**config.mk**
```make
export PLATFORM = ihp-sg13g2
export DESIGN_NAME = rr_dequeue
export DESIGN_NICKNAME = d
export VERILOG_FILES = /design/src/rtl/rr_dequeue.sv
export SDC_FILE = /design/constraint.sdc
export NUM_CORES = 1
export LEC_CHECK = 0
export BUFFER_PORTS_ARGS = -buffer_cell sg13g2_buf_2
export CAP_MARGIN = 20
export CORE_AREA = 25 25 119 145
export CTS_CLUSTER_DIAMETER = 40
export DETAILED_ROUTE_END_ITERATION = 12
export DIE_AREA = 0 0 144 170
export GPL_TIMING_DRIVEN = 1
export PLACE_DENSITY = 0.76
export SLEW_MARGIN = 25
export SYNTH_ARGS = -nofsm -noshare
export SYNTH_HDL_FRONTEND = slang
export SYNTH_SLANG_ARGS = --single-unit
```
**constraint.sdc**
```tcl
create_clock -name clk -period 2.94 [get_ports clk]
set_input_delay 0.882 -clock clk [delete_from_list [all_inputs] [get_ports clk]]
set_output_delay 0.882 -clock clk [all_outputs]
set_load 0.005 [all_outputs]
```
**src/rtl/rr_dequeue.sv**
```systemverilog
// rtl/rr_dequeue.sv - dequeue stage between the round-robin arbiter and its FIFO bank
// Pops the selected FIFO, captures its word one cycle later, and counts dequeues per queue.
module rr_dequeue #(
  parameter int QUEUE_QUANTITY = 4,
  parameter int DATA_BITS      = 8,
  parameter int COUNT_BITS     = 8,
  localparam int SEL_BITS      = $clog2(QUEUE_QUANTITY)
) (
  input  logic                                 clk,
  input  logic                                 rst,
  input  logic                                 enb,
  input  logic                                 pause,
  input  logic [SEL_BITS-1:0]                  selector,
  input  logic                                 selector_enb,
  input  logic [QUEUE_QUANTITY-1:0]            buf_empty,
  input  logic [QUEUE_QUANTITY*DATA_BITS-1:0]  fifo_data,
  output logic [QUEUE_QUANTITY-1:0]            pop,
  output logic                                 rr_advance,
  output logic [DATA_BITS-1:0]                 data_out,
  output logic [SEL_BITS-1:0]                  data_src,
  output logic                                 valid_out,
  output logic [QUEUE_QUANTITY*COUNT_BITS-1:0] dq_count
);

  typedef enum logic [1:0] {
    IDLE  = 2'd0,
    READ  = 2'd1,
    LATCH = 2'd2
  } state_t;

  state_t               state;
  logic [SEL_BITS-1:0]  sel_q;
  logic [COUNT_BITS-1:0] cnt_q [QUEUE_QUANTITY];
  logic [DATA_BITS-1:0] fifo_word [QUEUE_QUANTITY];
  logic                 start_ok;

  for (genvar g = 0; g < QUEUE_QUANTITY; g++) begin : g_lanes
    assign fifo_word[g]                             = fifo_data[g*DATA_BITS +: DATA_BITS];
    assign dq_count[g*COUNT_BITS +: COUNT_BITS]     = cnt_q[g];
  end

  // An empty selected FIFO must never be popped, even if the arbiter offers it.
  assign start_ok = enb && !pause && selector_enb && !buf_empty[selector];

  always_ff @(posedge clk or posedge rst) begin
    if (rst) begin
      state      <= IDLE;
      sel_q      <= '0;
      pop        <= '0;
      rr_advance <= 1'b0;
      data_out   <= '0;
      data_src   <= '0;
      valid_out  <= 1'b0;
      for (int i = 0; i < QUEUE_QUANTITY; i++) begin
        cnt_q[i] <= '0;
      end
    end else begin
      valid_out <= 1'b0;
      case (state)
        IDLE: begin
          if (start_ok) begin
            pop        <= QUEUE_QUANTITY'(1) << selector;
            rr_advance <= 1'b1;
            sel_q      <= selector;
            state      <= READ;
          end else begin
            pop        <= '0;
            rr_advance <= 1'b0;
          end
        end
        READ: begin
          pop        <= '0;
          rr_advance <= 1'b0;
          state      <= LATCH;
        end
        LATCH: begin
          // The FIFO word for sel_q is on fifo_data now: one cycle after its pop.
          data_out     <= fifo_word[sel_q];
          data_src     <= sel_q;
          valid_out    <= 1'b1;
          cnt_q[sel_q] <= cnt_q[sel_q] + COUNT_BITS'(1);
          state        <= IDLE;
        end
        default: begin
          pop        <= '0;
          rr_advance <= 1'b0;
          state      <= IDLE;
        end
      endcase
    end
  end

endmodule

```
==> reports/metrics.cfg, run 1 <==
[yosys]
syn_nets=271
synth_cell_types=33
yosysMostFrequentCell=dfrbpq_1
seq_area_frac_synth_pct=52.6
netlist_instances=228
synthTopCellsByCount=dfrbpq_1 (52), a21oi_1 (18), o21ai_1 (17)
synthTopCellsByArea=dfrbpq_1 (53%), mux4_1 (13%), a21oi_1 (3.4%), o21ai_1 (3.2%), mux2_1 (3.0%)
synth-main-ff-cell=dfrbpq_1
syn_area_um2=4840
synth_top_cell_area_share_pct=52.6
synth-seq-cells=52
postSynthAreaPerCell_um2=21.2
ys_warn_count=1
synth_largest_area_cell=dfrbpq_1

[timing]
slew_viol_final=0
setup_viol=0
finalSetupTns_ns=0
fin_crit_ns=1.67
worst_pin_slew_ns=0.414
rsz0062_at_grt=no
max-slew-margin-rel_pct=83.5
skew_ns=0.00496
hold_viol=0
period_share_pct=56.7
hold_slack_ns=0.281
max_freq_mhz=600
fanout_violations=0

[cells_and_area]
drive_gt1_share_pct=30.5
area_delta_synth_final_pct=19.0
fin_nets=382
antenna_cells=0
final_core_util_pct=52.8
final_cell_area_um2=5760

[worst_setup_path]
critical_path_class=flop to flop
crit_path_start_kind=flop
endpoint_kind=flop
critPathMaxFanout=8
cp.required_ns=3.05
cp_data_arrival_time_ns=1.78

[routing]
routed_wl_mm=10.5
drc_errors=0
wl_metal2_mm=6.18
metal3_length_mm=4.27
viasPerCell=6.12
num_vias=2088
first_pass_iters=4
drt_iter0_drc=130
ant_nets=0
route.metal4.wl_um=74
wl_per_cell_um=30.8

[power_and_ir_drop]
peakVddDrop_mv=4.11
p_leak_nw=353
power.density_nw_per_um2=391
p_total_mw=2.25

[floorplanning]
coreArea_um2=10900
nWellTaps=0
fp.dieH_um=170
start_util_pct=44.4
rows=31
die-width_um=144
die-area_um2=24500
ios=91

[job]
cap_violations=0

[clock_network]
cts_setup_buffers=0
clk_pin_slew_worst_paths_ns=0.05
cts_sinks=52
cts.hold.buffers_added=0
cts_inserted_buffers=9
clk_latency_ns=0.24
clockBufferDepth=2
cts_resized=0
h-tree-depth=3
root_buffer=buf_4
cts_tree=built

[placement]
gp_congestion=0.520
portBuffers=90
dp_hpwl_mm=8.71
placed_area_um2=5610

[global_route]
grt.busiest_layer=Metal2
grtUsagemetal3_pct=8.75
grt_pass1_vias=2244
grt_pass1_wl_mm=16.2
use_metal2_pct=16.8
grt_use_total_pct=6.11
grt_start_max_net_pins=9
grt.overflow.total=0
antenna_found_initial=0
grt_use_metal4_pct=0

[outcome]
status=complete, no violations

[worst_hold_path]
hold_class=flop to flop

[cell type report]
type | count | area (um2)
Timing Repair Buffer | 115 | 998
Clock buffer | 9 | 131
Clock inverter | 4 | 21.8
Fill cell | 618 | 5150
Sequential cell | 52 | 2550
Multi-Input combinational cell | 153 | 2020
Inverter | 8 | 43.5
[metal layers]
metal / vias up / share of wire, %
Metal5: - / 0
Metal1: 1115 / -
Metal4: 0 / 0.70
Metal2: 953 / 59
Metal3: 20 / 41
[state kept, by name, summed over array words and instances, names as in the netlist]
register,flops
sel_q,2
dq_count,32
data_out,8
pop,4
state,2
rr_advance,1
valid_out,1
data_src,2
[cells by family (layout without fill, tap and decap cells)]
family | count (synthesis) | in the layout | share of synthesized area [%]
AND/OR/NAND/NOR | 84 | 84 | 16.6
AO/OA/AOI/OAI | 37 | 37 | 7.12
XOR/XNOR | 8 | 8 | 2.40
buffers and inverters | 23 | 136 | 5.66
multiplexers | 24 | 24 | 15.6
flip-flops | 52 | 52 | 52.6
[cell usage in the layout, fill, tap and decap left out]
cell,count
buf_2,90
dfrbpq_1,52
buf_1,25
a21oi_1,18
o21ai_1,17
mux4_1,16
nand2_1,16
nor2_1,16
inv_1,12
nand3_1,11
buf_4,9
mux2_1,8
nand2b_1,7
xnor2_1,6
nand4_1,5
nor4_1,5
and4_1,4
and2_1,4
nand3b_1,3
or3_1,3
or4_1,3
xor2_1,2
nand2_2,1
and4_2,1
nor3_1,1
nor4_2,1
or2_1,1
a21oi_2,1
nor2_2,1
nor2b_1,1
a21o_1,1
[stage by stage]
stage / setup slack, ns / cells
after CTS: 1.25 / 341
after detailed placement: 1.12 / 328
final: 1.27 / 341
after global routing: 1.14 / 341
after global placement: 1.15 / 328
after floorplan: 0.940 / 228
[power by group]
group	total, mW	internal, mW	switching, mW
clock network	0.266	0.117	0.149
registers	1.32	1.23	0.0885
logic	0.667	0.345	0.321
[path summary, 6_finish.rpt]
| path | startpoint | endpoint | slack [ns] | depth (start not counted) |
|---|---|---|---|---|
| setup / recovery | sel_q[0]$_DFFE_PP0P_ | dq_count[4]$_DFFE_PP0P_ | 1.27 | 6 |
| hold / removal | dq_count[23]$_DFFE_PP0P_ | dq_count[23]$_DFFE_PP0P_ | 0.28 | 1 |
| setup reg to reg | sel_q[0]$_DFFE_PP0P_ | dq_count[4]$_DFFE_PP0P_ | 1.27 | 6 |
| hold reg to reg | dq_count[23]$_DFFE_PP0P_ | dq_count[23]$_DFFE_PP0P_ | 0.28 | 1 |
| max in group asynchronous | rst | dq_count[10]$_DFFE_PP0P_ | 1.46 | 4 |
| min in group asynchronous | rst | dq_count[16]$_DFFE_PP0P_ | 1.00 | 2 |
[worst max-delay path: stages, from the launching register on]
cell and delay (ns):
dfrbpq_1 0.21, buf_1 0.26, buf_1 0.28, mux4_1 0.35, buf_1 0.16, xnor2_1 0.18, a21oi_1 0.10
No activity file was read; power rests on OpenSTA's default activity.
==> run 2: changes to the inputs <==
--- a/config.mk
+++ b/config.mk
@@ -5,14 +5,15 @@
 export SDC_FILE = /design/constraint.sdc
 export NUM_CORES = 1
 export LEC_CHECK = 0
+export ABC_AREA = 1
 export BUFFER_PORTS_ARGS = -buffer_cell sg13g2_buf_2
 export CAP_MARGIN = 20
-export CORE_AREA = 25 25 119 145
+export CORE_AREA = 25 25 116 141
 export CTS_CLUSTER_DIAMETER = 40
 export DETAILED_ROUTE_END_ITERATION = 12
-export DIE_AREA = 0 0 144 170
+export DIE_AREA = 0 0 141 166
 export GPL_TIMING_DRIVEN = 1
-export PLACE_DENSITY = 0.76
+export PLACE_DENSITY = 0.77
 export SLEW_MARGIN = 25
 export SYNTH_ARGS = -nofsm -noshare
 export SYNTH_HDL_FRONTEND = slang
==> constraint.sdc (replaced) <==
create_clock -name clk -period 1.7 [get_ports clk]
set_input_delay 0.51 -clock clk [delete_from_list [all_inputs] [get_ports clk]]
set_output_delay 0.51 -clock clk [all_outputs]
set_load 0.005 [all_outputs]
==> reports/metrics.cfg, run 2 <==
[outcome]
status=complete, no violations  ; unchanged

[clock_network]
clk_pin_slew_worst_paths_ns=0.05  ; about the same
clockBufferDepth=2  ; unchanged
cts_inserted_buffers=9  ; unchanged
clk_latency_ns=0.24  ; about the same
root_buffer=buf_4  ; unchanged
cts_tree=built  ; unchanged
cts_sinks=52  ; unchanged
h-tree-depth=3  ; unchanged

[yosys]
synth-main-ff-cell=dfrbpq_1  ; unchanged
syn_area_um2=4520  ; was 4840 um2
seq_area_frac_synth_pct=56.4  ; was 52.6%
synthTopCellsByArea=dfrbpq_1 (56%), a21oi_1 (8.2%), nor2_1 (6.3%), nand2_1 (4.3%), a22oi_1 (3.8%)  ; was dfrbpq_1 (53%), mux4_1 (13%), a21oi_1 (3.4%), o21ai_1 (3.2%), mux2_1 (3.0%)
postSynthAreaPerCell_um2=16.5  ; was 21.2 um2
ys_warn_count=1  ; unchanged
synth_largest_area_cell=dfrbpq_1  ; unchanged
netlist_instances=273  ; was 228
synth_top_cell_area_share_pct=56.4  ; was 52.6%
synth_cell_types=25  ; was 33
synth-seq-cells=52  ; unchanged
syn_nets=316  ; was 271
yosysMostFrequentCell=dfrbpq_1  ; unchanged
synthTopCellsByCount=dfrbpq_1 (52), a21oi_1 (41), nor2_1 (39), nand2_1 (27), inv_1 (20)  ; was dfrbpq_1 (52), a21oi_1 (18), o21ai_1 (17)

[power_and_ir_drop]
p_leak_nw=316  ; was 353 nW
power.density_nw_per_um2=694  ; was 391 nW/um2
peakVddDrop_mv=9.91  ; was 4.11 mV

[placement]
portBuffers=90  ; unchanged
placed_cells=380  ; was 328
dp_hpwl_mm=9.30  ; was 8.71 mm
gp_congestion=0.593  ; was 0.520

[timing]
period_share_pct=93.3  ; was 56.7%
hold_slack_ns=0.255  ; was 0.281 ns
worst_pin_slew_ns=0.337  ; was 0.414 ns
max_freq_mhz=631  ; was 600 MHz
hold_viol=0  ; unchanged
fanout_violations=0  ; unchanged
rsz0062_at_grt=no  ; unchanged
skew_ns=0.00432  ; was 0.00496 ns
finalSetupTns_ns=0  ; unchanged
setup_viol=0  ; unchanged
fin_crit_ns=1.59  ; was 1.67 ns
slew_viol_final=0  ; unchanged
max-slew-margin-rel_pct=86.6  ; was 83.5%

[cells_and_area]
largest_reg_flops=32  ; unchanged
final_core_util_pct=55.1  ; was 52.8%
layout_commonest_cell=buf_2  ; unchanged
final_cell_mix=buf_2 (96), dfrbpq_1 (52), a21oi_1 (41)  ; was buf_2 (90), dfrbpq_1 (52), buf_1 (25)
num-fill-cells=587  ; was 618
antenna_cells=0  ; unchanged
area_delta_synth_final_pct=24.8  ; was 19.0%
fin_nets=441  ; was 382
layoutNonFillerInstCount=400  ; was 341
drive_gt1_share_pct=28.2  ; was 30.5%

[worst_setup_path]
critical_path_class=flop to flop  ; unchanged
critPathMaxFanout=8  ; unchanged
crit_chain=nor2_2, nand2_1, nand2_1, nor2_1, nor2_2, nand3_1, nor3_2, nand3_1, buf_4, nand3_1, nand2_1  ; was buf_1, buf_1, mux4_1, buf_1, xnor2_1, a21oi_1
path_buf_inv=1  ; was 3
cp.required_ns=1.83  ; was 3.05 ns
cp_data_arrival_time_ns=1.71  ; was 1.78 ns
cp_top_family=simple AND/OR/NAND/NOR gates  ; was buffers and inverters
max_stage_delay_ns=0.24  ; was 0.35 ns
crit_path_start_kind=flop  ; unchanged
crit_slowest_cell=dfrbpq_1  ; was mux4_1
endpoint_kind=flop  ; unchanged

[floorplanning]
start_util_pct=44.1  ; was 44.4%
coreArea_um2=10200  ; was 10,900 um2
fp.dieH_um=166  ; was 170 um
rows=30  ; was 31
die-area_um2=23400  ; was 24,500 um2
nWellTaps=0  ; unchanged
die-width_um=141  ; was 144 um
ios=91  ; unchanged

[routing]
first_pass_iters=4  ; unchanged
routed_wl_mm=11.3  ; was 10.5 mm
ant_nets=0  ; unchanged
drc_errors=0  ; unchanged
num_vias=2358  ; was 2,088
wl_per_cell_um=28.2  ; was 30.8 um
viasPerCell=5.90  ; was 6.12
drt_iter0_drc=178  ; was 130

[global_route]
antenna_found_initial=0  ; unchanged
grt_use_total_pct=6.43  ; was 6.11%
grt_pass1_vias=2312  ; was 2,244
grt_pass1_wl_mm=16.5  ; was 16.2 mm
grt_start_max_net_pins=9  ; unchanged
grt.overflow.total=0  ; unchanged

[job]
cap_violations=0  ; unchanged

[worst_hold_path]
hold_class=flop to flop  ; unchanged

==> run 2: cell types whose count changed in the layout (fill, tap and decap cells not counted), moves of 8 or more <==
cell / before / now
a21oi_1: 18 / 41
a221oi_1: 0 / 8
a22oi_1: 0 / 16
inv_1: 12 / 24
mux2_1: 8 / 0
mux4_1: 16 / 0
nand2_1: 16 / 27
nor2_1: 16 / 39
nor2b_1: 1 / 9
o21ai_1: 17 / 9
==> run 2: cell type report <==
type / count / area, um2 / share of cell area [%]
clock buffers: 9 / 131 / 2.32
inverters: 22 / 123 / 2.19
repair buffers: 126 / 1100 / 19.4
multi-input cells: 187 / 1720 / 30.5
flip-flops and latches: 52 / 2550 / 45.2
clock inverters: 4 / 21.8 / 0.386
==> run 2: cells by family after synthesis <==
group	count (synthesis)	share of synthesized area [%]
AND/OR/NAND/NOR	104	18.8
XOR/XNOR	4	1.29
flip-flops	52	56.4
AO/OA/AOI/OAI	79	17.9
buffers and inverters	34	5.59
==> run 2: worst paths after layout <==
check | start | endpoint | slack [ns] | depth (start not counted)
min in group asynchronous | rst | dq_count[0]$_DFFE_PP0P_ | 0.61 | 2
worst min register to register | state[1]$_DFFE_PP0P_ | state[1]$_DFFE_PP0P_ | 0.26 | 1
worst max-delay path | sel_q[0]$_DFFE_PP0P_ | dq_count[15]$_DFFE_PP0P_ | 0.11 | 11
worst min-delay path | state[1]$_DFFE_PP0P_ | state[1]$_DFFE_PP0P_ | 0.26 | 1
max in group asynchronous | rst | dq_count[11]$_DFFE_PP0P_ | 0.69 | 4
worst max register to register | sel_q[0]$_DFFE_PP0P_ | dq_count[15]$_DFFE_PP0P_ | 0.11 | 11
==> run 2: routing by layer <==
layer / vias up / track usage, % / wire length (um)
Metal2: 1071 / 15.4 / 5690
Metal5: - / 0 / 0
Metal4: 0 / 0.0968 / 244
Metal1: 1238 / - / -
Metal3: 49 / 10.6 / 5330
==> run 2: timing repair <==
item,4_1_cts,5_1_grt
hold endpoints to repair,0,0
setup buffers,0,7
resized for setup,0,0
hold buffers,0,0
endpoints found under the setup margin,0,11
==> run 2: power breakdown <==
group | total (mW) | switching, mW | internal, mW
registers | 2.41 | 0.213 | 2.19
clock network | 0.461 | 0.258 | 0.202
logic | 1.04 | 0.572 | 0.471
==> run 2: metrics by stage <==
| stage | power [mW] | cell area (um2) | setup slack, ns |
|---|---|---|---|
| after floorplan | 2.92 | 4520 | 0.0720 |
| after global placement | 3.45 | 5430 | 0.238 |
| after detailed placement | 3.49 | 5430 | 0.126 |
| after CTS | 3.95 | 5580 | 0.112 |
| after global routing | 4.15 | 5640 | 0.00442 |
| final | 3.91 | 5640 | 0.114 |
